$ cat src/rtl/midi_cc_rx.sv
// MIDI Control Change receiver: UART deserialiser plus CC parser, 75 MHz domain.
// Define MIDI_CHANNEL_FILTER_EN to accept Control Change only on channel CHANNEL.
module midi_cc_rx #(
    parameter int CLKS_PER_BIT = 2400,
    parameter int CHANNEL      = 0
) (
    input  logic       clk75MHz,
    input  logic       rst,
    input  logic       MIDI_RX,
    output logic [7:0] CTRLNUM,
    output logic [6:0] VALUE,
    output logic       CC_VALID,
    output logic       FRAME_ERR
);

    localparam int TW = (CLKS_PER_BIT > 1) ? $clog2(CLKS_PER_BIT) : 1;
    localparam logic [TW-1:0] FULL_RELOAD = TW'(CLKS_PER_BIT - 1);
    localparam logic [TW-1:0] HALF_RELOAD = TW'(CLKS_PER_BIT / 2 - 1);
    localparam logic [3:0]    CH          = CHANNEL[3:0];

    typedef enum logic [1:0] {IDLE, START, DATA, STOP} state_t;

    // Synchroniser and edge history are left unreset so that a line held low
    // across reset release never looks like a fresh start edge.
    logic sync1_q, rx_s_q, rx_prev_q;
    always_ff @(posedge clk75MHz) begin
        sync1_q   <= MIDI_RX;
        rx_s_q    <= sync1_q;
        rx_prev_q <= rx_s_q;
    end

    logic rx_fall;
    assign rx_fall = rx_prev_q & ~rx_s_q;

    state_t          state_q, state_d;
    logic [TW-1:0]   timer_q, timer_d;
    logic [2:0]      bit_idx_q, bit_idx_d;
    logic [7:0]      shift_q, shift_d;
    logic            err_wait_q, err_wait_d;
    logic            smp_done_q, smp_done_d;
    logic            smp_bit_q, smp_bit_d;
    logic            byte_stb_q, byte_stb_d;
    logic            frame_err_q, frame_err_d;

    always_comb begin
        state_d    = state_q;
        timer_d    = timer_q;
        bit_idx_d  = bit_idx_q;
        shift_d    = shift_q;
        err_wait_d = err_wait_q;
        smp_done_d = 1'b0;
        smp_bit_d  = smp_bit_q;
        case (state_q)
            IDLE: begin
                if (rx_fall) begin
                    state_d = START;
                    timer_d = HALF_RELOAD;
                end
            end
            START: begin
                if (timer_q == '0) begin
                    if (!rx_s_q) begin
                        state_d   = DATA;
                        timer_d   = FULL_RELOAD;
                        bit_idx_d = 3'd0;
                    end else begin
                        state_d = IDLE;
                    end
                end else begin
                    timer_d = timer_q - 1'b1;
                end
            end
            DATA: begin
                if (timer_q == '0) begin
                    shift_d = {rx_s_q, shift_q[7:1]};
                    timer_d = FULL_RELOAD;
                    if (bit_idx_q == 3'd7) begin
                        state_d = STOP;
                    end else begin
                        bit_idx_d = bit_idx_q + 3'd1;
                    end
                end else begin
                    timer_d = timer_q - 1'b1;
                end
            end
            STOP: begin
                if (err_wait_q) begin
                    if (rx_s_q) begin
                        state_d    = IDLE;
                        err_wait_d = 1'b0;
                    end
                end else if (timer_q == '0) begin
                    smp_done_d = 1'b1;
                    smp_bit_d  = rx_s_q;
                    if (rx_s_q) begin
                        state_d = IDLE;
                    end else begin
                        err_wait_d = 1'b1;
                    end
                end else begin
                    timer_d = timer_q - 1'b1;
                end
            end
            default: state_d = IDLE;
        endcase
        // The stop sample is registered first, so strobes land one cycle after it.
        byte_stb_d  = smp_done_q & smp_bit_q;
        frame_err_d = smp_done_q & ~smp_bit_q;
    end

    logic is_cc_status;
`ifdef MIDI_CHANNEL_FILTER_EN
    assign is_cc_status = (shift_q == {4'hB, CH});
`else
    logic unused_channel;
    assign unused_channel = ^CH;
    assign is_cc_status   = (shift_q[7:4] == 4'hB);
`endif

    logic       cc_active_q, cc_active_d;
    logic       need_d2_q, need_d2_d;
    logic [6:0] ctrl_tmp_q, ctrl_tmp_d;
    logic [7:0] ctrlnum_q, ctrlnum_d;
    logic [6:0] value_q, value_d;
    logic       cc_valid_q, cc_valid_d;

    always_comb begin
        cc_active_d = cc_active_q;
        need_d2_d   = need_d2_q;
        ctrl_tmp_d  = ctrl_tmp_q;
        ctrlnum_d   = ctrlnum_q;
        value_d     = value_q;
        cc_valid_d  = 1'b0;
        if (byte_stb_q) begin
            if (shift_q >= 8'hF8) begin
                cc_active_d = cc_active_q;
            end else if (shift_q[7:4] == 4'hF) begin
                cc_active_d = 1'b0;
                need_d2_d   = 1'b0;
            end else if (shift_q[7]) begin
                cc_active_d = is_cc_status;
                need_d2_d   = 1'b0;
            end else if (cc_active_q) begin
                if (!need_d2_q) begin
                    ctrl_tmp_d = shift_q[6:0];
                    need_d2_d  = 1'b1;
                end else begin
                    ctrlnum_d  = {1'b0, ctrl_tmp_q};
                    value_d    = shift_q[6:0];
                    cc_valid_d = 1'b1;
                    need_d2_d  = 1'b0;
                end
            end
        end
    end

    always_ff @(posedge clk75MHz) begin
        if (rst) begin
            state_q     <= IDLE;
            timer_q     <= '0;
            bit_idx_q   <= 3'd0;
            shift_q     <= 8'h00;
            err_wait_q  <= 1'b0;
            smp_done_q  <= 1'b0;
            smp_bit_q   <= 1'b0;
            byte_stb_q  <= 1'b0;
            frame_err_q <= 1'b0;
            cc_active_q <= 1'b0;
            need_d2_q   <= 1'b0;
            ctrl_tmp_q  <= 7'h00;
            ctrlnum_q   <= 8'h00;
            value_q     <= 7'h00;
            cc_valid_q  <= 1'b0;
        end else begin
            state_q     <= state_d;
            timer_q     <= timer_d;
            bit_idx_q   <= bit_idx_d;
            shift_q     <= shift_d;
            err_wait_q  <= err_wait_d;
            smp_done_q  <= smp_done_d;
            smp_bit_q   <= smp_bit_d;
            byte_stb_q  <= byte_stb_d;
            frame_err_q <= frame_err_d;
            cc_active_q <= cc_active_d;
            need_d2_q   <= need_d2_d;
            ctrl_tmp_q  <= ctrl_tmp_d;
            ctrlnum_q   <= ctrlnum_d;
            value_q     <= value_d;
            cc_valid_q  <= cc_valid_d;
        end
    end

    assign CTRLNUM   = ctrlnum_q;
    assign VALUE     = value_q;
    assign CC_VALID  = cc_valid_q;
    assign FRAME_ERR = frame_err_q;

endmodule

$ cat config.mk
export PLATFORM = asap7
export DESIGN_NAME = midi_cc_rx
export DESIGN_NICKNAME = d
export VERILOG_FILES = /design/src/rtl/midi_cc_rx.sv
export SDC_FILE = /design/constraint.sdc
export NUM_CORES = 1
export LEC_CHECK = 0
export ABC_CLOCK_PERIOD_IN_PS = 270
export BUFFER_PORTS_ARGS = -buffer_cell BUFx3_ASAP7_75t_R
export CAP_MARGIN = 10
export CORE_ASPECT_RATIO = 1.1
export CORE_UTILIZATION = 35
export CORNER = BC
export CTS_CLUSTER_DIAMETER = 20
export DETAILED_ROUTE_END_ITERATION = 6
export SETUP_SLACK_MARGIN = 10.0
export SLEW_MARGIN = 40
export SYNTH_ARGS = -nofsm -noshare
export SYNTH_HDL_FRONTEND = slang
export SYNTH_SLANG_ARGS = --single-unit
$ cat constraint.sdc
# times in ps, capacitances in fF
create_clock -name clk75MHz -period 270 [get_ports clk75MHz]
set_clock_uncertainty 20 [all_clocks]
set_input_delay 67.5 -clock clk75MHz [delete_from_list [all_inputs] [get_ports clk75MHz]]
set_output_delay 67.5 -clock clk75MHz [all_outputs]
set_load 3 [all_outputs]
Yosys cells after proc, flatten, opt, wreduce, memory -nomap -nowiden. Index checks and enable logic that the tools add are counted.

Bits in registers: 57. Bits in latches: 0. Bits in writable memories: 0. Memory bits (read-only): 0. Output and inout port bits: 17. Memories kept: 0.

Add/sub/neg operators: 2. $mul: 0. Divide/modulo/power cells: 0. Order comparisons: 1. Eq/ne operators: 16. Shift-type cells: 0. Muxes and demuxes: 32. Bitwise logic cells: 13. Reduce and logical (&&, ||, !) cells: 16.

Operators by type and width (count): $mux 12 (6); $pmux 12 s4 (1); $mux 2 (8); $ne 2x2->1 const B (8); $logic_not 12->1 (1); $mux 3 (4); $reduce_and 6->1 (2); $sub 12x1->12 const B (1); $mux 1 (11); $not 1->1 (10); $reduce_and 5->1 (2); $reduce_and 3->1 (3); $eq 4x4->1 const B (2); $ge 8x8->1 const B (1); $pmux 2 s4 (1); $ne 3x3->1 const B (2); $pmux 3 s2 (1); $reduce_or 6->1 (1); $eq 2x2->1 const B (2); $reduce_and 4->1 (1); $reduce_bool 2->1 (2); $add 3x1->3 const B (1); $and 1x1->1 (3); $eq 3x3->1 const B (1); other kinds (5) (5).

Logic depth before layout (Yosys ltp). Gate-level depths: netlist of run 1.

Word-level depth: 4. Depth in mapped cells: 8. Gate-level depth less buffers: 5.

Worst setup path after synthesis of run 1. Ideal clock, no wire load.

Path kind: register to register. Start: register timer_q[5]. End: register timer_q[2]. Library setup time: 15.0 ps. Arrival time: 192.7 ps. Slack: 42.3 ps. Stages on the path, launching flop included: 7. Clock period less this slack: 227.7 ps. Cells stage by stage: DFFHQNx1 > AND3x1 > AND4x2 > OA21x2 > BUFx6f > OA31x2 > OA221x2.

Word-level cells in the longest chain between the ends: 3.

RTL lines: start: declaration (line 36) `logic [TW-1:0] timer_q, timer_d;`; start signal: assignment (line 176) `timer_q <= timer_d;`; $logic_not 12->1 * (line 61, 74, 92); $ne 3x3->1 (no source line) (tied with other cells); $reduce_and 4->1 (no source line) or $pmux 12 s4 (tied branches).

Mark *: on every way between the ends. The rest lies on a longest branch, timed or not. A chain may end at the register's enable or synchronous reset.

Worst setup path after layout of run 1.
Start: register timer_q[10]. End: register timer_q[8].

Same word-level chain as after synthesis.

==> results of run 1 <==
-- metrics by stage --
stage / setup WS [ps] / hold slack [ps] / area [um2] / util, %
3_5_place_dp: 19.9 / 9.05 / 43.2 / 38.4
2_1_floorplan: 42.3 / 8.16 / 39.9 / -
6_report: 22.4 / 8.94 / 46.0 / 40.9
3_3_place_gp: 23.1 / 8.86 / 43.2 / 38.4
5_1_grt: 19.6 / 7.60 / 46.0 / 40.9
4_1_cts: 26.2 / 9.29 / 46.0 / 40.9
-- state kept, by name (all words and copies together), names as in the netlist --
register,flops
timer_q,12
shift_q,8
CTRLNUM,7
VALUE,7
ctrl_tmp_q,7
bit_idx_q,3
state_q,2
CC_VALID,1
FRAME_ERR,1
byte_stb_q,1
cc_active_q,1
err_wait_q,1
need_d2_q,1
rx_prev_q,1
rx_s_q,1
smp_bit_q,1
smp_done_q,1
sync1_q,1
-- power by group --
part           leakage (nW)  internal, mW  switching (mW)
logic                  18.0         0.165           0.183
registers              9.31         0.361          0.0392
clock network          2.52         0.266           0.136
total                  29.9         0.791           0.358
-- cell usage after synthesis --
| library cell | instances |
|---|---|
| BUFx3 | 2 |
| OA221x2 | 1 |
| OR3x1 | 17 |
| MAJx2 | 1 |
| AO33x2 | 3 |
| AO221x1 | 2 |
| INVx1 | 48 |
| NOR3x2 | 1 |
| AND4x2 | 1 |
| AND2x2 | 5 |
| DFFHQNx1 | 57 |
| AOI211x1 | 3 |
| XNOR2x2 | 2 |
| AND5x2 | 1 |
| AOI22x1 | 1 |
| TIELOx1 | 1 |
| NOR2x2 | 1 |
| XOR2x2 | 1 |
| AO21x1 | 13 |
| AND5x1 | 1 |
| NAND3x1 | 1 |
| BUFx2 | 17 |
| AOI221x1 | 4 |
| OAI21x1 | 3 |
| BUFx6f | 2 |
| OR4x1 | 3 |
| OA31x2 | 1 |
| NOR2x1 | 13 |
| AND4x1 | 6 |
| AOI21x1 | 5 |
| OA211x2 | 30 |
| OA22x2 | 1 |
| OA21x2 | 6 |
| AO32x1 | 7 |
| OR2x2 | 7 |
| AND3x1 | 14 |
| OR5x1 | 3 |
| NAND2x1 | 20 |
-- routing by layer --
metal  vias up  track usage [%]  part of all wire [%]
M1        1108                -                     -
M2        1414             11.3                    41
M3         117             9.88                    49
M4          19             2.08                   7.1
M5           0             2.04                   2.6
M6           0                0                     0
M7           -                0                     0
-- worst reg2reg max path: cells and delay by family, from the launching register on --
family | cells | stage delay [ps]
simple gates | 3 | 99
compound gates | 2 | 77
flops | 1 | 52
-- kinds of logic (layout without fill, tap and decap cells) --
kind of cell | Yosys count | count (layout) | synth area share, %
buffers and inverters | 69 | 94 | 9.53
XOR/XNOR | 3 | 3 | 1.20
AO/OA/AOI/OAI | 80 | 80 | 24.6
AND/OR/NAND/NOR | 94 | 94 | 22.6
adder cells (fa/ha/maj) | 1 | 1 | 0.329
other | 1 | 1 | 0.110
flip-flops | 57 | 57 | 41.6
-- timing repair --
| action | CTS | global route |
|---|---|---|
| hold buffers | 1 | 0 |
| setup buffers | 0 | 0 |
| endpoints found under the hold margin | 1 | 0 |
-- how the worst max path moves through the flow --
| stage | startpoint | end | slack (ps) |
|---|---|---|---|
| after floorplan | timer_q[5]$_SDFFE_PP0P_ | timer_q[2]$_SDFFE_PP0P_ | 42 |
| after global placement | timer_q[10]$_SDFFE_PP0P_ | timer_q[6]$_SDFFE_PP0P_ | 23 |
| after detailed placement | timer_q[10]$_SDFFE_PP0P_ | timer_q[4]$_SDFFE_PP0P_ | 20 |
| after CTS | timer_q[10]$_SDFFE_PP0P_ | timer_q[8]$_SDFFE_PP0P_ | 26 |
| after global routing | timer_q[10]$_SDFFE_PP0P_ | timer_q[6]$_SDFFE_PP0P_ | 20 |
| final | timer_q[10]$_SDFFE_PP0P_ | timer_q[8]$_SDFFE_PP0P_ | 22 |
-- final cells by class --
class / count / share of cell area (%)
clock buffers: 14 / 5.61
inverters: 48 / 4.56
repair buffers: 30 / 5.67
flip-flops and latches: 57 / 36.1
well taps: 82 / 5.20
tie cells: 1 / 0.0951
clock inverters: 2 / 0.412
multi-input cells: 178 / 42.3
==> summary.md, run 1 <==
| Metric | Value |
|---|---|
| # fillers | about 560 |
| Worst VDD drop | about 7.3 mV |
| Tcrit/Tclk final | between 90% and 100% |
| CP Cell Sequence | AND3x1 > AND5x1 > AO21x1 > NOR3x2 > AO32x1 |
| Top Ports | 20 |
| Sequential area share after synthesis | about two fifths |
| Area leader, netlist | DFFHQNx1 |
| H-tree depth | 3 |
| Placed cells | just under 400 |
| Netlist Area Pre-Place | about 40 um2 |
| Final nets | between 300 and 400 |
| Port Buf Inserts | 18 |
| Worst r2r src | timer_q[10]$_SDFFE_PP0P_ |
| DR WL/cell | about 1.6 um |
| Area Growth Syn to Fin | 15.2% |
| Die area | ~160 um2 |
| Overflow after GRT | 0 |
| Status | complete, no violations |
| Multi-input combinational cell area | 19.5 um2 |
| CTS tree | built |
| Die Span Y | roughly 13 um |
| DRT iter0 DRCs | 60 |
| Final WL | roughly 660 um |
| WL M2 | 272 um |
| Hold Vio Cnt, Final | 0 |
| Crit path depth | 5 |
| Cell Rows | slightly above 40 |
| Max incr delay on CP | ~52 ps |
| Most frequent cells in the layout | 57 x DFFHQNx1, 48 x INVx1, 30 x OA211x2 |
| Post-Syn Area per Cell | 0.131 um2 |
| Layout Cells excl Fill | roughly 410 |
| GPL Wtd Cong | approximately 0.51 |
| F_max | approximately 4000 MHz |
| Final setup viols | 0 |
| Worst Hold Class | reg -> reg |
| DRT Pass-1 Iters | 4 |
| Core area | around 110 um2 |
| Static Leak | 29.9 nW |
| Clock Tree Buf Depth | 2 |
| Critical path type | reg -> reg |
| Die W | between 10 and 15 um |
| Buf/Inv on CP | 0 |
| Resize count post-CTS | 0 |
| Warnings from Yosys | 1 |
| R2R Path End | timer_q[8]$_SDFFE_PP0P_ |
| Min-Delay Path Depth | 1 |
| Worst EP arrival | ~270 ps |
| CP max-delay cell | DFFHQNx1 |
| Total Routing Usage GR | roughly 5.1% |
| Skew-Pair Late Insertion Delay | between 40 and 50 ps |
| Top-area cell type share of the netlist area | around two fifths |
| Synthesized net count | between 300 and 400 |
| Min cycle time layout | between 200 and 250 ps |
| CP required | 295 ps |
| CP max FO | 13 |
| DRC viols | 0 |
| CTS sink cnt | 57 |
| Worst hold endpoint | rx_s_q$_DFF_P_ |
| Max_cap viols | 0 |
| Vias in the first global route | approximately 2400 |
| HPWL after detailed placement | between 400 and 500 um |
| Seq cells post-synth | 57 |
| Post-synth cell types | 38 |
| Initial Utilization | between 30% and 40% |
| Share of layout cells above drive strength 1 | 32.7% |
| Slew HR | just over 70% |
| CTS Root Cell | BUFx4 |
| RSZ-0062 raised after global routing | no |
| Critical Path Source Type | flop |
| Final total power | 1.15 mW |
| Final Max Slew Viols | 0 |
| N_diodes | 0 |
| Slew @ Worst Pin | between 80 and 90 ps |
| M3 WL | ~320 um |
| Seq. cell area | around 17 um2 |
| Syn Inst Count | 305 |
| Pin count of the biggest net entering global routing | 32 |
| Commonest non-fill, non-tap cell in the layout | DFFHQNx1 |
| CP endpoint kind | flop |
| Cell family with most CP delay | simple AND/OR/NAND/NOR gates |
| Hold path start | sync1_q$_DFF_P_ |
| Reg2reg setup slack | between 20 and 25 ps |
| Clock transition at the registers of the reported paths | 17 ps |
| Post-DR vias/cell | 6.45 |
| PD cells | ~25000 mW/mm2 |
| Largest cells by area after synthesis | DFFHQNx1 42%, OA211x2 8.8%, INVx1 5.3%, NAND2x1 4.4%, OR3x1 3.7% |
| Via count | 2658 |
| Setup TNS Final | 0 ps |
| Antenna-violating nets left | 0 |
| R2R depth | 5 |
| First-pass GRT wire length | roughly 1100 um |
| Total CTS buffers | 9 |
| M4 wire length | 47 um |
Power figures use the tool's default switching activity.
==> inputs of run 2 (changes only) <==
--- a/config.mk
+++ b/config.mk
@@ -11,6 +11,7 @@
 export CORE_ASPECT_RATIO = 1.1
 export CORE_UTILIZATION = 35
 export CORNER = BC
+export CTS_BUF_LIST = BUFx8_ASAP7_75t_R BUFx16f_ASAP7_75t_R
 export CTS_CLUSTER_DIAMETER = 20
 export DETAILED_ROUTE_END_ITERATION = 6
 export SETUP_SLACK_MARGIN = 10.0
==> run 2 against run 1 <==
- critical path type unchanged
- flip-flop and latch count did not move
- sequential power barely moved
- largest power group unchanged
- largest cell class unchanged
- clock power rose by 3%
- highest routed layer unchanged
- cell count fell by 0.24%
==> summary.md, run 2 (synthesized netlist as in run 1, its figures left out) <==
| Metric | Value |
|---|---|
| RSZ-0062 raised after global routing | no |
| Worst EP arrival | 263 ps (-9 ps) |
| Core Util, Final | 41.0% (+0.10 points) |
| Tcrit/Tclk final | 91.2% (-0.54 points) |
| Worst VDD drop | 6.87 mV (-5.6%) |
| Regs by FF count | timer_q: 12 flops, shift_q: 8 flops |
| Clock Tree Buf Depth | 2 (unchanged) |
| First-pass GRT wire length | 1090 um (about the same) |
| DRT iter0 DRCs | 51 (-15%) |
| Critical Path Source Type | flop |
| Max_cap viols | 0 (unchanged) |
| GPL Wtd Cong | 0.508 (unchanged) |
| Port Buf Inserts | 18 (unchanged) |
| Largest register FFs | 12 (unchanged) |
| Static Leak | 30.0 nW (+0.40%) |
| Resize count post-CTS | 0 (unchanged) |
| H-tree depth | 3 (unchanged) |
| Pin count of the biggest net entering global routing | 32 (unchanged) |
| DR WL/cell | 1.61 um (+0.85%) |
| Total CTS buffers | 9 (unchanged) |
| # hold bufs at CTS | 0 (-1) |
| Sw Ratio | 31.3% (+0.19 points) |
| Most frequent cells in the layout | 57 x DFFHQNx1, 48 x INVx1, 30 x OA211x2 |
| Status | complete, no violations |
| Final nets | 327 (-0.30%) |
| Post-DR vias/cell | 6.45 (about the same) |
| Internal power | 800 uW (+1.1%) |
| Final WL | 662 um (+0.61%) |
| Net switching power | 365 uW (+1.9%) |
| CTS tree | built |
| CP endpoint kind | flop |
| DRT Pass-1 Iters | 4 (unchanged) |
| CP required | 287 ps (-8 ps) |
| N_diodes | 0 (unchanged) |
| Via count | 2652 (-0.23%) |
| Die Span Y | 13.2 um (unchanged) |
| Area Growth Syn to Fin | 15.5% |
| Final setup viols | 0 (unchanged) |
| Setup TNS Final | 0 ps (unchanged) |
| DRC viols | 0 (unchanged) |
| Clk pwr share | 35.6% (+0.7 points) |
| Slew @ Worst Pin | 88.1 ps (-1.80 ps) |
| CP max FO | 13 (unchanged) |
| Final total power | 1.16 mW (+1.3%) |
| Combinational share of power | 29.9% (-0.3 points) |
| Core area | 112 um2 (unchanged) |
| HPWL after detailed placement | 465 um (unchanged) |
| F_max | 4060 MHz (+0.59%) |
| Min cycle time layout | 246 ps (-1.45 ps) |
| PD cells | 25200 mW/mm2 (+1.1%) |
| Post-CTS Repair Setup Buffers | 0 (unchanged) |
| Hold Vio Cnt, Final | 0 (unchanged) |
| Overflow after GRT | 0 (unchanged) |
| Top Ports | 20 (unchanged) |
| Slew HR | 72.5% (+0.56 points) |
| Reg power frac | 34.5% (-0.3 points) |
| Die W | 12.2 um (unchanged) |
| Clock transition at the registers of the reported paths | 12 ps (-5 ps) |
| Commonest non-fill, non-tap cell in the layout | DFFHQNx1 |
| Antenna-violating nets left | 0 (unchanged) |
| Skew-Pair Late Insertion Delay | 40 ps (-6 ps) |
| CTS Root Cell | BUFx8 |
| Critical path type | reg -> reg |
| Total Routing Usage GR | 5.14% (-0.0086 points) |
| Initial Utilization | 35.5% (unchanged) |
| Final Max Slew Viols | 0 (unchanged) |
| Biggest register | timer_q |
| Cell Rows | 41 (unchanged) |
| Vias in the first global route | 2440 (+0.87%) |
| Die area | 161 um2 (unchanged) |
| CTS sink cnt | 57 (unchanged) |
| Worst Hold Class | in -> reg |
| Share of layout cells above drive strength 1 | 32.5% (-0.20 points) |
## run 2: path summary, 6_finish.rpt
| check | cells after the start | to | slack (ps) | startpoint |
|---|---|---|---|---|
| setup / recovery | 5 | timer_q[6]$_SDFFE_PP0P_ | 24 | timer_q[10]$_SDFFE_PP0P_ |
| hold / removal | 1 | sync1_q$_DFF_P_ | 6 | MIDI_RX |
| setup reg to reg | 5 | timer_q[6]$_SDFFE_PP0P_ | 24 | timer_q[10]$_SDFFE_PP0P_ |
| hold reg to reg | 1 | rx_s_q$_DFF_P_ | 9 | sync1_q$_DFF_P_ |
## run 2: routing by layer
layer	global-route usage (%)	up-vias	wire [um]
M7	0	-	0
M6	0	0	0
M5	1.73	0	14
M4	2.30	21	47
M3	10.1	107	332
M2	11.0	1418	268
M1	-	1106	-
## run 2: layout make-up
| class | instances | area [um2] |
|---|---|---|
| sequential | 57 | 16.6 |
| timing repair buffer | 29 | 2.54 |
| clock buffer | 13 | 2.71 |
| multi-input combinational | 178 | 19.5 |
| tie | 1 | 0.0437 |
| fill | 562 | 66.3 |
| tap | 82 | 2.39 |
| clock inverter | 3 | 0.248 |
| inverter | 48 | 2.10 |
## run 2: metrics by stage
step | std cells | cell area [um2] | hold WS (ps) | worst slack (ps)
CTS | 411 | 46.1 | 5.34 | 26.4
global route | 411 | 46.1 | 4.21 | 19.8
detailed placement | 395 | 43.2 | 9.05 | 19.9
finish | 411 | 46.1 | 6.04 | 23.9
floorplan | 305 | 39.9 | 8.16 | 42.3
global placement | 395 | 43.2 | 8.86 | 23.1
## run 2: power by group through the flow
stage | Clock (mW) | Combinational (mW) | Sequential [mW]
finish | 0.415 | 0.348 | 0.402
global route | 0.430 | 0.362 | 0.404
CTS | 0.419 | 0.347 | 0.402
detailed placement | 0 | 0.346 | 0.412
global placement | 0 | 0.347 | 0.411
floorplan | 0 | 0.323 | 0.402
## run 2: critical path, stage by stage, from the launching register on
cell and delay (ps):
DFFHQNx1 50, AND3x1 30, AND5x1 31, AO21x1 47
NOR3x2 33, AO32x1 29
==> inputs of run 3 (changes only) <==
--- a/config.mk
+++ b/config.mk
@@ -13,7 +13,9 @@
 export CORNER = BC
 export CTS_BUF_LIST = BUFx8_ASAP7_75t_R BUFx16f_ASAP7_75t_R
 export CTS_CLUSTER_DIAMETER = 20
+export CTS_CLUSTER_SIZE = 14
 export DETAILED_ROUTE_END_ITERATION = 6
+export RECOVER_POWER = 50
 export SETUP_SLACK_MARGIN = 10.0
 export SLEW_MARGIN = 40
 export SYNTH_ARGS = -nofsm -noshare
==> run 3 against run 2 <==
- register-to-register slack about the same
- worst hold slack better by 0.88 ps
- first-iteration DRC count unchanged
- cell count unchanged
- sequential power about the same
- flip-flop and latch count unchanged
- die area unchanged
- critical path depth unchanged
- critical endpoint is now timer_q[8]$_SDFFE_PP0P_
- largest power group unchanged
==> summary.md, run 3 (synthesized netlist as in run 1, its figures left out) <==
| Metric | Value |
|---|---|
| Status | complete, no violations |
| Top Ports | 20 (unchanged) |
| Skew-Pair Late Insertion Delay | 40 ps (about the same) |
| Overflow after GRT | 0 (unchanged) |
| M4 Use GR | 2.30% (unchanged) |
| Total CTS buffers | 9 (unchanged) |
| Largest register FFs | 12 (unchanged) |
| Resize count post-CTS | 0 (unchanged) |
| Port Buf Inserts | 18 (unchanged) |
| DRT Pass-1 Iters | 4 (unchanged) |
| # hold bufs at CTS | 0 (unchanged) |
| Worst VDD drop | 6.90 mV (+0.38%) |
| First-pass GRT wire length | 1090 um (unchanged) |
| Most frequent cells in the layout | 57 x DFFHQNx1, 48 x INVx1, 30 x OA211x2 |
| CP max FO | 13 (unchanged) |
| RSZ-0062 raised after global routing | no |
| Worst Setup EP | timer_q[8]$_SDFFE_PP0P_ |
| Hold Vio Cnt, Final | 0 (unchanged) |
| Clock Tree Buf Depth | 2 (unchanged) |
| Max incr delay on CP | 50 ps (about the same) |
| Via count | 2672 (+0.75%) |
| Worst r2r src | timer_q[10]$_SDFFE_PP0P_ |
| Critical path type | reg -> reg |
| CTS sink cnt | 57 (unchanged) |
| Min Hold Slack | 6.91 ps (+0.877 ps) |
| Min cycle time layout | 245 ps (-0.756 ps) |
| DR WL/cell | 1.62 um (+0.30%) |
| Final total power | 1.16 mW (-0.11%) |
| Busiest grt layer | M2 |
| Share of layout cells above drive strength 1 | 32.5% (unchanged) |
| Worst EP arrival | 263 ps (about the same) |
| CTS tree | built |
| N_diodes | 0 (unchanged) |
| Antenna-violating nets left | 0 (unchanged) |
| R2R Path End | timer_q[8]$_SDFFE_PP0P_ |
| Initial Utilization | 35.5% (unchanged) |
| Post-CTS Repair Setup Buffers | 0 (unchanged) |
| R2R depth | 5 (unchanged) |
| Grt M3 use | 10.1% (unchanged) |
| Total Routing Usage GR | 5.14% (unchanged) |
| Vias in the first global route | 2440 (unchanged) |
| Clock transition at the registers of the reported paths | 12 ps (about the same) |
| CP endpoint kind | flop |
| Cell family with most CP delay | simple AND/OR/NAND/NOR gates |
| Crit path depth | 5 (unchanged) |
| Buf/Inv on CP | 0 (unchanged) |
| Die area | 161 um2 (unchanged) |
| Cell Rows | 41 (unchanged) |
| Regs by FF count | timer_q: 12 flops, shift_q: 8 flops |
| CTS Root Cell | BUFx8 |
| Max_cap viols | 0 (unchanged) |
| DRC viols | 0 (unchanged) |
| GPL Wtd Cong | 0.508 (unchanged) |
| M2 Use GR | 11.0% (unchanged) |
| CP max-delay cell | DFFHQNx1 |
| Final Max Slew Viols | 0 (unchanged) |
| DRT iter0 DRCs | 51 (unchanged) |
| Tcrit/Tclk final | 90.9% (-0.28 points) |
| Commonest non-fill, non-tap cell in the layout | DFFHQNx1 |
| Die Span Y | 13.2 um (unchanged) |
| Area Growth Syn to Fin | 14.7% |
| Post-DR vias/cell | 6.50 (+0.75%) |
| H-tree depth | 3 (unchanged) |
| Die W | 12.2 um (unchanged) |
| CP Cell Sequence | AND3x1 > AND5x1 > AO21x1 > NOR3x2 > AO32x1 |
| Setup TNS Final | 0 ps (unchanged) |
| Critical Path Source Type | flop |
| Biggest register | timer_q |
| CP required | 288 ps (about the same) |
| Core area | 112 um2 (unchanged) |
| Final nets | 327 (unchanged) |
| Reg2reg setup slack | 25 ps (about the same) |
| Final WL | 664 um (+0.30%) |
| Static Leak | 29.3 nW (-2.3%) |
| Pin count of the biggest net entering global routing | 32 (unchanged) |
| PD cells | 25400 mW/mm2 (+0.56%) |
| HPWL after detailed placement | 465 um (unchanged) |
| Final setup viols | 0 (unchanged) |
| F_max | 4080 MHz (+0.31%) |
| Slew HR | 72.4% (-0.086 points) |
| Worst Hold Class | in -> reg |
| Slew @ Worst Pin | 88.4 ps (+0.276 ps) |
| CP startpoint | timer_q[10]$_SDFFE_PP0P_ |
run 3: changes by cell type in the layout (fill, tap and decap cells not counted):
cell / before / now
BUFx2: 0 / 21
BUFx3: 29 / 8
run 3: how the worst min path moves through the flow:
stage	startpoint	to	slack (ps)	depth (start not counted)
3_5_place_dp	sync1_q$_DFF_P_	rx_s_q$_DFF_P_	9	1
6_report	MIDI_RX	sync1_q$_DFF_P_	7	1
4_1_cts	MIDI_RX	sync1_q$_DFF_P_	5	1
3_3_place_gp	sync1_q$_DFF_P_	rx_s_q$_DFF_P_	9	1
5_1_grt	MIDI_RX	sync1_q$_DFF_P_	5	1
2_1_floorplan	sync1_q$_DFF_P_	rx_s_q$_DFF_P_	8	1
run 3: metal layers:
metal  up-vias  wire length, um
M1        1106                -
M2        1419              265
M3         125              330
M4          22               53
M5           0               14
M6           0                0
M7           -                0
run 3: through the flow:
stage	util (%)	cell area, um2	std cells	setup WS (ps)
floorplan	-	39.9	305	42.3
global placement	38.4	43.2	395	23.1
detailed placement	38.4	43.2	395	19.9
CTS	41.0	46.1	411	26.4
global route	40.8	45.8	411	19.8
finish	40.8	45.8	411	24.6
run 3: cell type report:
cell class / count / area (um2)
well taps: 82 / 2.39
clock inverters: 3 / 0.248
repair buffers: 29 / 2.23
tie cells: 1 / 0.0437
flip-flops and latches: 57 / 16.6
inverters: 48 / 2.10
fillers: 578 / 66.6
multi-input cells: 178 / 19.5
clock buffers: 13 / 2.71
run 3: power breakdown:
group | total [mW] | switching, mW | internal [mW]
logic | 0.346 | 0.183 | 0.163
clock network | 0.415 | 0.143 | 0.272
registers | 0.402 | 0.0392 | 0.363
